File: src/rtl/uart_tx_serializer.sv
// Byte-wide to asynchronous serial frame transmitter: start, 8 data bits LSB first,
// optional parity, 1 or 2 stop bits. Captures the byte on accept so upstream may move on.
module uart_tx_serializer #(
  parameter int CLKS_PER_BIT = 434,
  parameter int PARITY_EN    = 0,
  parameter int PARITY_ODD   = 0,
  parameter int STOP_BITS    = 1
) (
  input  logic       clk,
  input  logic       rst,
  input  logic       tx_data_valid,
  input  logic [7:0] tx_byte,
  output logic       o_tx_done,
  output logic       o_tx_active,
  output logic       o_tx_serial,
  output logic [7:0] o_frame_count
);

  typedef enum logic [2:0] {
    S_IDLE,
    S_START,
    S_DATA,
    S_PARITY,
    S_STOP
  } state_t;

  localparam logic [15:0] LAST_TICK  = 16'(CLKS_PER_BIT - 1);
  localparam logic        HAS_PARITY = (PARITY_EN != 0);
  localparam logic        ODD_PARITY = (PARITY_ODD != 0);
  localparam logic        TWO_STOP   = (STOP_BITS == 2);

  state_t      state_q, state_d;
  logic [15:0] timer_q, timer_d;
  logic [2:0]  index_q, index_d;
  logic [7:0]  shift_q, shift_d;
  logic        stop_q, stop_d;
  logic        serial_q, serial_d;
  logic        done_q, done_d;
  logic        active_q, active_d;
  logic [7:0]  count_q, count_d;

  logic bit_end;
  logic parity_bit;

  assign bit_end    = (timer_q == LAST_TICK);
  assign parity_bit = (^shift_q) ^ ODD_PARITY;

  always_comb begin
    state_d  = state_q;
    timer_d  = bit_end ? 16'd0 : timer_q + 16'd1;
    index_d  = index_q;
    shift_d  = shift_q;
    stop_d   = stop_q;
    serial_d = serial_q;
    done_d   = done_q;
    active_d = active_q;
    count_d  = count_q;

    case (state_q)
      S_IDLE: begin
        timer_d  = 16'd0;
        serial_d = 1'b1;
        if (tx_data_valid) begin
          // Start bit goes out on the accept edge itself.
          shift_d  = tx_byte;
          state_d  = S_START;
          serial_d = 1'b0;
          done_d   = 1'b0;
          active_d = 1'b1;
        end
      end

      S_START: begin
        if (bit_end) begin
          state_d  = S_DATA;
          index_d  = 3'd0;
          serial_d = shift_q[0];
        end
      end

      S_DATA: begin
        if (bit_end) begin
          if (index_q == 3'd7) begin
            stop_d = 1'b0;
            if (HAS_PARITY) begin
              state_d  = S_PARITY;
              serial_d = parity_bit;
            end else begin
              state_d  = S_STOP;
              serial_d = 1'b1;
            end
          end else begin
            index_d  = index_q + 3'd1;
            serial_d = shift_q[index_q + 3'd1];
          end
        end
      end

      S_PARITY: begin
        if (bit_end) begin
          state_d  = S_STOP;
          stop_d   = 1'b0;
          serial_d = 1'b1;
        end
      end

      S_STOP: begin
        serial_d = 1'b1;
        if (bit_end) begin
          // stop_q marks that the first of two stop bits has already elapsed.
          if (!TWO_STOP || stop_q) begin
            state_d  = S_IDLE;
            done_d   = 1'b1;
            active_d = 1'b0;
            count_d  = count_q + 8'd1;
          end else begin
            stop_d = 1'b1;
          end
        end
      end

      default: begin
        state_d  = S_IDLE;
        serial_d = 1'b1;
        done_d   = 1'b1;
        active_d = 1'b0;
      end
    endcase
  end

  always_ff @(posedge clk) begin
    if (rst) begin
      state_q  <= S_IDLE;
      timer_q  <= 16'd0;
      index_q  <= 3'd0;
      shift_q  <= 8'd0;
      stop_q   <= 1'b0;
      serial_q <= 1'b1;
      done_q   <= 1'b1;
      active_q <= 1'b0;
      count_q  <= 8'd0;
    end else begin
      state_q  <= state_d;
      timer_q  <= timer_d;
      index_q  <= index_d;
      shift_q  <= shift_d;
      stop_q   <= stop_d;
      serial_q <= serial_d;
      done_q   <= done_d;
      active_q <= active_d;
      count_q  <= count_d;
    end
  end

  assign o_tx_done     = done_q;
  assign o_tx_active   = active_q;
  assign o_tx_serial   = serial_q;
  assign o_frame_count = count_q;

endmodule
File: config.mk
export PLATFORM = asap7
export DESIGN_NAME = uart_tx_serializer
export DESIGN_NICKNAME = d
export VERILOG_FILES = /design/src/rtl/uart_tx_serializer.sv
export SDC_FILE = /design/constraint.sdc
export NUM_CORES = 1
export LEC_CHECK = 0
export BUFFER_PORTS_ARGS = -buffer_cell BUFx2_ASAP7_75t_R
export CAP_MARGIN = 10
export CORE_UTILIZATION = 25
export CORNER = BC
export DETAILED_ROUTE_END_ITERATION = 8
export GPL_TIMING_DRIVEN = 0
export SLEW_MARGIN = 20
export SYNTH_ARGS = -nofsm -noshare
export SYNTH_HDL_FRONTEND = slang
export SYNTH_SLANG_ARGS = --single-unit
File: constraint.sdc
# times in ps, capacitances in fF
create_clock -name clk -period 300 [get_ports clk]
set_clock_uncertainty 20 [all_clocks]
set_input_delay 15 -clock clk [delete_from_list [all_inputs] [get_ports clk]]
set_output_delay 15 -clock clk [all_outputs]
set_load 10 [all_outputs]
; ---- Word level (Yosys, flattened, before mapping)
; Cells that the tools add are included.
[word_totals]
latchBits = 0
ramBits = 0
input_bits = 11
mem_count = 0
out_inout_bits = 11
regBits = 41
romBits = 0
[op_classes]
n_eq_ne = 13
order_cmp = 1
div = 0
n_mul = 0
shift = 0
n_reduce_logical = 10
mux = 23
add_sub_neg = 3
bitwise = 1
[ops]
columns = op, n
row1 = 3-bit two-way mux, 8
row2 = "16-bit by 1-bit adder with 16-bit output, second input constant", 1
row3 = "16-bit by 9-bit == test with 1-bit output, second input constant", 1
row4 = 3-bit one-hot mux with 5 select lines, 1
row5 = "2-bit != test, second input constant", 7
row6 = 1-bit two-way mux, 9
row7 = "8-bit by 1-bit adder with 8-bit output, second input constant", 1
row8 = "3-bit by 2-bit == test with 1-bit output, second input constant", 2
row9 = "3-bit == test, second input constant", 2
row10 = 1-bit one-hot mux with 3 select lines, 2
row11 = 3-bit one-hot mux with 2 select lines, 1
row12 = 3-bit AND reduction, 2
row13 = 6-bit AND reduction, 1
row14 = 3-bit OR reduction, 2
row15 = "3-bit by 4-bit less-than comparator with 1-bit output, second input constant", 1
row16 = 1-bit one-hot mux with 4 select lines, 1
row17 = 2-bit AND reduction, 2
row18 = 4-bit AND reduction, 1
row19 = "3-bit by 1-bit adder with 3-bit output, second input constant", 1
row20 = 1-bit binary-select mux with 3-bit select, 1
row21 = "3-bit by 1-bit == test with 1-bit output, second input constant", 1
row22 = 3-bit zero test, 1
row23 = 2-bit nonzero test, 1
row24 = 1-bit inverter, 1

; ---- Longest topological paths before layout
; Gate-level depths: netlist (run 1).
[depth]
depth_word = 6
depth_mapped = 7
ltp_nobuf = 5

; ---- Least setup slack after synthesis (run 1)
; No wires, ideal clock.
[synth_timing]
path_kind = register -> register
start = reg timer_q[0]
end = reg timer_q[15]
n_path_buf = 0
arrival_ps = 213.8
t_required_ps = 265.1
slack_ps = 51.2
period_less_slack_ps = 248.8
stages_incl_launch_ff = 6
cell_sequence = DFFHQNx1 OR5x1 OR5x2 OR5x1 XOR2x2 AND2x4
[synth_between]
elab_chain_cells = 2
elab_cells_between_ends = 3
classes_between = 1 x add/sub / 1 x eq/ne / 1 x reduce/logical
[synth_lines]
columns = element, line
row1 = start: declaration, 33  ; logic [15:0] timer_q, timer_d;
row2 = start signal: assignment, 144  ; timer_q <= timer_d;
row3 = branches (longest 2 deep; another with 16-bit by 1-bit adder with 16-bit output), n/a
; Parallel ways; which one is timed is not known.
; A chain may end at the register's enable or synchronous reset.

; ---- Final worst setup path (run 1)
; Ends and elaborated chain as after synthesis.

==> results of run 1 <==
==> registers in the layout (all words and copies together) (netlist names) <==
name	cells
o_tx_done	1
o_frame_count	8
timer_q	16
o_tx_serial	1
state_q	3
o_tx_active	1
index_q	3
shift_q	8
==> synthesized netlist by cell type (5+ instances only) <==
library cell	count	area share [%]
DFFHQNx1	41	41
AND3x1	23	6.9
INVx1	23	3.4
NAND2x1	22	6.6
OA211x2	14	5.6
AND2x2	12	3.6
AO21x1	10	3.0
OA21x2	9	3.1
AND4x1	8	2.8
BUFx2	8	2.0
NOR2x1	7	2.1
AND5x1	5	2.0
XNOR2x2	5	2.7
==> cell type report <==
type                            count  area, um2  share of cell area [%]
Tap cell                           78      2.274                   6.323
Multi-Input combinational cell    149      15.48                   43.05
Buffer                             10     0.7582                   2.108
Inverter                           23      1.006                   2.797
Timing Repair Buffer               51      3.718                   10.34
Clock buffer                        5     0.5103                   1.419
Clock inverter                      3     0.2624                  0.7296
Sequential cell                    41      11.96                   33.24
==> per-layer routing <==
metal | up-vias | track usage [%] | wire length (um)
M7 | - | 0 | 0
M4 | 23 | 1.239 | 23
M2 | 1109 | 8.677 | 212
M3 | 76 | 8.509 | 273
M5 | 0 | 1.931 | 24
M6 | 0 | 0 | 0
M1 | 898 | - | -
==> power breakdown <==
part           total, mW  leakage, nW  switching, mW  internal, mW
Sequential         0.216         6.67        0.00382         0.212
Clock              0.123        0.576         0.0758        0.0469
Combinational     0.0543         14.9         0.0267        0.0276
Total              0.393         22.2          0.106         0.286
==> worst min path at each step <==
stage	start	end	slack, ps	depth (start not counted)
2_1_floorplan	rst	state_q[0]$_SDFFE_PP0P_	-10	1
3_3_place_gp	rst	state_q[0]$_SDFFE_PP0P_	7	2
3_5_place_dp	rst	state_q[0]$_SDFFE_PP0P_	8	2
4_1_cts	tx_data_valid	o_tx_done$_SDFFE_PP1P_	1	5
5_1_grt	tx_data_valid	o_tx_done$_SDFFE_PP1P_	2	5
6_report	tx_data_valid	o_tx_done$_SDFFE_PP1P_	2	5
==> per-stage QoR <==
stage / area (um2) / std cells / setup WS, ps
3_5_place_dp: 33.01 / 322 / 40.48
5_1_grt: 35.97 / 360 / 38.10
4_1_cts: 35.97 / 360 / 44.53
6_report: 35.97 / 360 / 43.80
2_1_floorplan: 29.20 / 223 / 51.25
3_3_place_gp: 33.01 / 322 / 42.52
==> repair_timing <==
item / 4_1_cts / 5_1_grt
hold buffers: 30 / 0
endpoints found under the setup margin: 0 / 0
hold endpoints to repair: 13 / 0
setup buffers: 0 / 0
==> logic make-up after synthesis <==
kind of cell / Yosys count
buf+inv: 33
compound gates: 45
xor+xnor: 7
simple gates: 97
flops: 41
==> worst reg2reg max path, stage delays in order, from the launching register on <==
cell and delay (ps):
DFFHQNx1 54, OR5x1 45, OR5x2 51, OR5x1 40, XOR2x2 28, AND2x4 13
==> run_results.csv, run 1 <==
group,metric,value,unit
outcome,status,"complete, no violations",
floorplan,top_level_ports,22,
clock_tree,ctsResizeCount,0,
finish,area_growth,23.16,%
worst_setup_path,cp_top_family,"simple AND/OR/NAND/NOR gates",
finish,final_cell_mix,"BUFx2, DFFHQNx1, INVx1, AND3x1, NAND2x1",
finish,n_antenna_cell,0,
timing,finalHoldViolations,0,
floorplan,die_w,12.81,um
yosys,synthAdderAreaFrac,0,%
worst_setup_path,crit_chain,"OR5x1, OR5x2, OR5x1, XOR2x2, AND2x4",
timing,fmax,3.903,GHz
floorplan,rows,39,
routing,dr.pass1.iters,3,
worst_setup_path,r2r-start,"timer_q[0]$_SDFF_PP0_",
worst_setup_path,reg2reg_setup_slack,44,ps
yosys,synthXorXnorAreaFrac,3.844,%
routing,final_antenna_net_count,0,
yosys,synth_cell_type_count,31,
clock_tree,cts_made_buffers,5,
worst_setup_path,critPathSlowestCell,"DFFHQNx1",
yosys,yosys.area_share.simple,32.25,%
worst_setup_path,critPathArrivalTime,275,ps
finish,final_common_cell,"BUFx2",
routing,avgRoutedWirePerCell,1.478,um
timing,holdWs,1.913,ps
clock_tree,clk_pin_slew_worst_paths,22,ps
routing,drt_iter0_markers,28,
clock_tree,insertion_delay,44,ps
clock_tree,cts_max_path_buffers,2,
floorplan,die_h,12.81,um
yosys,synth_comb_area_leader,"simple AND/OR/NAND/NOR gates",
timing,tightestPinTransition,46.97,ps
yosys,synth_ff_type,"DFFHQNx1",
worst_setup_path,reg2reg_depth,5,
global_route,track_usage,4.176,%
pwr,ir_drop,3.701,mV
worst_setup_path,cp-endpoint,"timer_q[15]$_SDFF_PP0_",
routing,dr_total_vias,2106,
floorplan,floorplan.initialDensity,25.81,%
timing,slew_headroom,85.32,%
timing,final-setup-viol-count,0,
pwr,total_power,0.3926,mW
pwr,power_leakage,22.18,nW
worst_setup_path,critPathMostFrequentCell,"OR5x1",
timing,tns,0,ps
routing,totalWireLength,532,um
finish,layout.nets,292,
worst_setup_path,cp_max_fo,7,
yosys,seq_area_frac_synth,40.94,%
worst_setup_path,cp-end-kind,"register",
place,hpwlAfterDp,391.6,um
timing,slew_violations,0,
pwr,powerDensity,10910,nW/um2
global_route,grt_overflow,0,
worst_setup_path,reg2reg_to,"timer_q[15]$_SDFF_PP0_",
finish,finish.utilization,31.79,%
yosys,synth_compound_area_share,16.92,%
clock_tree,cts.sinks,41,
clock_tree,h-tree-depth,2,
worst_setup_path,cp-startpoint,"timer_q[0]$_SDFF_PP0_",
global_route,first_global_vias,2053,
global_route,grt_pass1_wl,897,um
yosys,synth_warnings,1,
yosys,avgSynthCellArea,0.1310,um2
yosys,async_reset_ff_share,0,%
worst_setup_path,worst-path-buf-inv,0,
place,port_buffers,21,
clock_tree,clockRootBuffer,"BUFx4",
yosys,synth.net_count,234,
floorplan,core_area,113.2,um2
routing,drc,0,
timing,rsz0062_at_grt,"no",
worst_setup_path,path_depth,5,
yosys,syn_inst,223,
floorplan,dieArea,164.0,um2
place,place_congestion,0.5182,
run,max_cap_violations,0,
clock_tree,cts_tree,"built",
worst_setup_path,critPathMaxStageDelay,54,ps
yosys,synth_area,29.20,um2
timing,period_needed,256.2,ps
finish,drive_gt1_share,43.62,%
worst_setup_path,start_kind,"register",
timing,period_share,85.40,%
global_route,grt_max_degree,15,
finish,fill_cells,541,
yosys,ys_ff_latch,41,
worst_setup_path,crit_type,"register to register",
hold_path,min_path_type,"primary input to register",
worst_setup_path,critPathRequiredTime,319,ps
routing,vias_per_cell,5.850,
(Power assumes the default switching activity.)
==> run 2, diff against run 1 <==
--- a/config.mk
+++ b/config.mk
@@ -10,7 +10,8 @@
 export CORE_UTILIZATION = 25
 export CORNER = BC
 export DETAILED_ROUTE_END_ITERATION = 8
-export GPL_TIMING_DRIVEN = 0
+export PLACE_DENSITY_LB_ADDON = 0.25
+export RECOVER_POWER = 25
 export SLEW_MARGIN = 20
 export SYNTH_ARGS = -nofsm -noshare
 export SYNTH_HDL_FRONTEND = slang
==> run 2 against run 1 <==
  * Combinational power decreased by 5.0%
  * Sequential share of layout area rose by 0.29 points
  * Clock power increased by 37%
==> run_results.csv, run 2 (synthesis results as in run 1) <==
group,metric,value,unit
floorplan,die_h,12.81,um
global_route,first_global_vias,1981,
floorplan,core_area,113.2,um2
routing,totalWireLength,523,um
routing,dr_total_vias,2090,
hold_path,hold_path_depth,5,
timing,slew_headroom,70.07,%
timing,tightestPinTransition,95.77,ps
floorplan,dieArea,164.0,um2
clock_tree,h-tree-depth,2,
finish,final_cell_mix,"BUFx2, DFFHQNx1, INVx1, AND3x1, NAND2x1",
worst_setup_path,start_kind,"register",
worst_setup_path,reg2reg_setup_slack,47,ps
place,place_ws,43.32,ps
run,max_cap_violations,0,
routing,drt_iter0_markers,107,
finish,top_register,"timer_q",
clock_tree,ctsResizeCount,0,
worst_setup_path,critPathRequiredTime,317,ps
pwr,powerDensity,12240,nW/um2
worst_setup_path,critPathArrivalTime,270,ps
timing,period_needed,253.5,ps
worst_setup_path,reg2reg_depth,5,
pwr,ir_drop,6.657,mV
timing,worst_slack,46.52,ps
floorplan,top_level_ports,22,
clock_tree,cts_setup_buffers,0,
finish,area.sequential,11.96,um2
worst_setup_path,reg2reg_to,"timer_q[15]$_SDFF_PP0_",
finish,area_growth,22.12,%
clock_tree,clk_pin_slew_worst_paths,19,ps
timing,tns,0,ps
worst_setup_path,r2r-start,"timer_q[0]$_SDFF_PP0_",
clock_tree,cts_tree,"built",
timing,finalHoldViolations,0,
floorplan,rows,39,
finish,multi_input_area,15.48,um2
clock_tree,cts_made_buffers,5,
floorplan,floorplan.initialDensity,25.81,%
clock_tree,cts.sinks,41,
timing,final-setup-viol-count,0,
routing,dr.pass1.iters,2,
hold_path,worstHoldStart,"tx_data_valid",
finish,finish.utilization,31.52,%
pwr,power_leakage,21.87,nW
hold_path,min_path_type,"primary input to register",
timing,fmax,3.945,GHz
clock_tree,clockRootBuffer,"BUFx4",
global_route,grt_pass1_wl,880,um
place,port_buffers,21,
finish,layout.nets,283,
worst_setup_path,crit_type,"register to register",
clock_tree,insertion_delay,43,ps
hold_path,hold_end,"o_tx_done$_SDFFE_PP1P_",
global_route,grt_max_degree,24,
global_route,grt_overflow,0,
timing,slew_violations,0,
worst_setup_path,cp_max_fo,7,
outcome,status,"complete, no violations",
routing,final_antenna_net_count,0,
routing,vias_per_cell,5.954,
place,place_congestion,0.5214,
finish,fill_cells,558,
place,hpwlAfterDp,372.9,um
finish,drive_gt1_share,41.76,%
finish,largest_reg_flops,16,
finish,final_common_cell,"BUFx2",
finish,n_antenna_cell,0,
floorplan,die_w,12.81,um
clock_tree,cts_max_path_buffers,2,
timing,period_share,84.49,%
routing,drc,0,
routing,avgRoutedWirePerCell,1.490,um
worst_setup_path,cp-end-kind,"register",
global_route,track_usage,4.108,%
timing,rsz0062_at_grt,"no",
==> run 2: final cells by class <==
type | count | share of cell area (%)
flip-flops and latches | 41 | 33.52
clock buffers | 7 | 2.984
inverters | 23 | 2.821
clock inverters | 1 | 0.2044
well taps | 78 | 6.378
multi-input cells | 149 | 43.42
repair buffers | 52 | 10.67
==> run 2: worst max-delay path, cell delays in order, from the launching register on <==
cell,delay [ps]
DFFHQNx1,53
OR5x1,44
OR5x2,51
OR5x1,39
XOR2x2,27
AND2x4,13
==> run 2: where the power goes <==
group | leakage, nW | switching, mW | internal [mW]
Combinational | 14.2 | 0.0254 | 0.0263
Clock | 0.973 | 0.0745 | 0.0940
Sequential | 6.67 | 0.00457 | 0.212
Total | 21.9 | 0.104 | 0.332
==> run 2: worst max-delay path by stage <==
| stage | from | end | slack [ps] |
|---|---|---|---|
| 6_report | timer_q[0]$_SDFF_PP0_ | timer_q[15]$_SDFF_PP0_ | 47 |
| 5_1_grt | timer_q[0]$_SDFF_PP0_ | timer_q[15]$_SDFF_PP0_ | 39 |
| 4_1_cts | timer_q[0]$_SDFF_PP0_ | timer_q[15]$_SDFF_PP0_ | 46 |
| 3_5_place_dp | timer_q[0]$_SDFF_PP0_ | timer_q[15]$_SDFF_PP0_ | 43 |
| 3_3_place_gp | timer_q[0]$_SDFF_PP0_ | timer_q[15]$_SDFF_PP0_ | 44 |
| 2_1_floorplan | timer_q[0]$_SDFF_PP0_ | timer_q[15]$_SDFF_PP0_ | 51 |
==> run 2: stage by stage <==
stage | cells | cell area [um2] | power, mW | hold slack, ps
after floorplan | 223 | 29.20 | 0.2590 | -10.27
after global placement | 313 | 32.34 | 0.2663 | 7.890
after detailed placement | 313 | 32.34 | 0.2663 | 8.174
after CTS | 351 | 35.66 | 0.4402 | 1.425
after global routing | 351 | 35.66 | 0.4488 | 1.387
final | 351 | 35.66 | 0.4366 | 1.545
==> run 2: repair_timing <==
item,in CTS,in global routing
hold buffers,30,0
hold endpoints to repair,13,0
endpoints found under the setup margin,0,0
==> run 2: per-layer routing <==
layer / vias to the layer above / GRT usage, % / routed length, um
M1: 880 / - / -
M2: 1128 / 9.300 / 234
M3: 60 / 7.712 / 243
M4: 22 / 1.506 / 23
M5: 0 / 1.630 / 20
M6: 0 / 0 / 0
M7: - / 0 / 0
==> run 3, diff against run 2 <==
==> constraint.sdc (replaced) <==
# times in ps, capacitances in fF
create_clock -name clk -period 210 [get_ports clk]
set_clock_uncertainty 20 [all_clocks]
set_input_delay 10.5 -clock clk [delete_from_list [all_inputs] [get_ports clk]]
set_output_delay 10.5 -clock clk [all_outputs]
set_load 10 [all_outputs]
==> run 3 against run 2 <==
  * The run now ends with negative setup slack unresolved
  * Sequential power is 43% higher
  * Sequential share of layout area decreased by 4.1 points
  * Flip-flop and latch count unchanged
  * Via count grew 9.0%
  * Register-to-register slack lost 55 ps
  * Critical path depth unchanged
  * Critical endpoint unchanged
  * Largest cell class unchanged
==> run_results.csv, run 3 (synthesis results as in run 1) <==
group,metric,value,unit
place,port_buffers,21,
routing,wl_m3,269,um
worst_setup_path,cp-end-kind,"register",
timing,slew_violations,0,
timing,tightestPinTransition,52.52,ps
worst_setup_path,start_kind,"register",
routing,drt_iter0_markers,64,
routing,vias_per_cell,5.841,
global_route,first_global_vias,2159,
pwr,p_int,0.5313,mW
timing,period_needed,218.8,ps
clock_tree,cts_max_path_buffers,2,
floorplan,die_w,12.81,um
worst_setup_path,critPathMaxStageDelay,40,ps
routing,totalWireLength,571,um
floorplan,die_h,12.81,um
timing,finalHoldViolations,0,
routing,dr_total_vias,2278,
routing,wl_m2,255,um
timing,final-setup-viol-count,20,
outcome,violations,"negative setup slack",
worst_setup_path,crit_chain,"OR5x1, OR5x2, OR5x1, XOR2x2, AND2x4",
worst_setup_path,cp_max_fo,5,
global_route,grt_overflow,0,
clock_tree,cts_made_buffers,5,
run,max_cap_violations,0,
place,hpwlAfterDp,410.3,um
finish,final_cell_mix,"BUFx2, DFFHQNx1, BUFx3, INVx1, NAND2x1",
pwr,switchingPower,0.1511,mW
pwr,combPwrFrac,12.4,%
floorplan,floorplan.initialDensity,25.81,%
worst_setup_path,critPathSlowestCell,"OR5x2",
finish,drive_gt1_share,52.88,%
worst_setup_path,critPathArrivalTime,235,ps
place,place_congestion,0.4904,
timing,period_share,104.2,%
routing,avgRoutedWirePerCell,1.464,um
hold_path,min_path_type,"primary input to register",
worst_setup_path,critPathRequiredTime,226,ps
routing,final_antenna_net_count,0,
finish,top_register,"timer_q",
worst_setup_path,critPathMostFrequentCell,"OR5x1",
timing,rsz0062_at_grt,"yes",
finish,area_growth,39.59,%
place,placedCellCount,346,
timing,fmax,4.570,GHz
clock_tree,insertion_delay,42,ps
pwr,clockPowerShare,42.5,%
clock_tree,h-tree-depth,2,
clock_tree,cts_tree,"built",
timing,slew_headroom,83.59,%
place,place_ws,-13.95,ps
floorplan,core_area,113.2,um2
clock_tree,clockRootBuffer,"BUFx4",
floorplan,rows,39,
pwr,powerDensity,16740,nW/um2
outcome,status,"complete, but fails checks",
global_route,grt_max_degree,24,
timing,holdWs,2.179,ps
timing,worst_slack,-8.834,ps
pwr,p_sw_share,22.14,%
routing,drc,0,
finish,layout.nets,322,
pwr,sequentialPowerShare,45.1,%
timing,tns,-87.04,ps
floorplan,top_level_ports,22,
floorplan,dieArea,164.0,um2
clock_tree,clk_pin_slew_worst_paths,19,ps
finish,final_common_cell,"BUFx2",
finish,largest_reg_flops,16,
routing,dr.pass1.iters,2,
global_route,grt_pass1_wl,955,um
worst_setup_path,crit_type,"register to register",
global_route,track_usage,4.412,%
finish,final_cells,390,
finish,fill_cells,556,
pwr,power_leakage,28.62,nW
pwr,ir_drop,4.094,mV
routing,m4_length,28,um
finish,n_antenna_cell,0,
clock_tree,cts.sinks,41,
## run 3: cell types whose count changed in the layout (fill, tap and decap cells not counted), moves of 3 or more
cell,previous run,this run
BUFx6f,0,6
AND3x4,0,3
AND5x1,5,2
BUFx3,1,34
AND5x2,1,4
AND3x1,23,20
## run 3: layer usage
layer	part of all wire, %	vias to the layer above	GRT usage, %
M7	0	-	0
M6	0	0	0
M5	3.0	0	1.455
M4	4.9	22	1.190
M3	47	92	8.602
M2	45	1206	10.27
M1	-	958	-
## run 3: power by group through the flow
stage / sequential, mW / clock, mW / combinational [mW]
final: 0.308 / 0.290 / 0.0846
after global routing: 0.308 / 0.302 / 0.0884
after CTS: 0.308 / 0.294 / 0.0818
after detailed placement: 0.319 / 0 / 0.0674
after global placement: 0.319 / 0 / 0.0675
after floorplan: 0.319 / 0 / 0.0537
## run 3: per-stage QoR
stage	power, mW	utilization [%]	cell area, um2
floorplan	0.3725	-	29.74
global placement	0.3865	31.50	35.65
detailed placement	0.3864	31.50	35.65
CTS	0.6838	35.20	39.83
global route	0.6986	36.03	40.77
finish	0.6824	36.03	40.77
## run 3: worst paths after layout
kind / cells after the start / slack [ps] / endpoint / start
max: 5 / -9 / timer_q[15]$_SDFF_PP0_ / timer_q[4]$_SDFF_PP0_
min: 5 / 2 / shift_q[3]$_SDFFE_PP0P_ / tx_byte[3]
max reg2reg: 5 / -9 / timer_q[15]$_SDFF_PP0_ / timer_q[4]$_SDFF_PP0_
min reg2reg: 1 / 23 / o_frame_count[5]$_SDFFE_PP0P_ / o_frame_count[5]$_SDFFE_PP0P_
## run 3: what timing repair did
item / CTS / global route
resized for setup: 3 / 11
setup endpoints to repair: 24 / 24
endpoints found under the hold margin: 19 / 0
cloned: 0 / 0
hold buffers: 31 / 0
setup buffers: 3 / 2
pin swaps: 11 / 13
## run 3: cell type report
cell class | count | area [um2] | area share, %
clock buffer | 8 | 1.414 | 3.469
inverter | 23 | 1.035 | 2.539
multi-input combinational | 149 | 16.49 | 40.45
sequential | 41 | 11.98 | 29.40
tap | 78 | 2.274 | 5.579
timing repair buffer | 91 | 7.567 | 18.56
## run 3: worst max-delay path, delay by kind of cell (launching register included)
family / cells / cell delay, ps
flip-flops: 1 / 39
AND/OR/NAND/NOR: 4 / 126
XOR/XNOR: 1 / 26
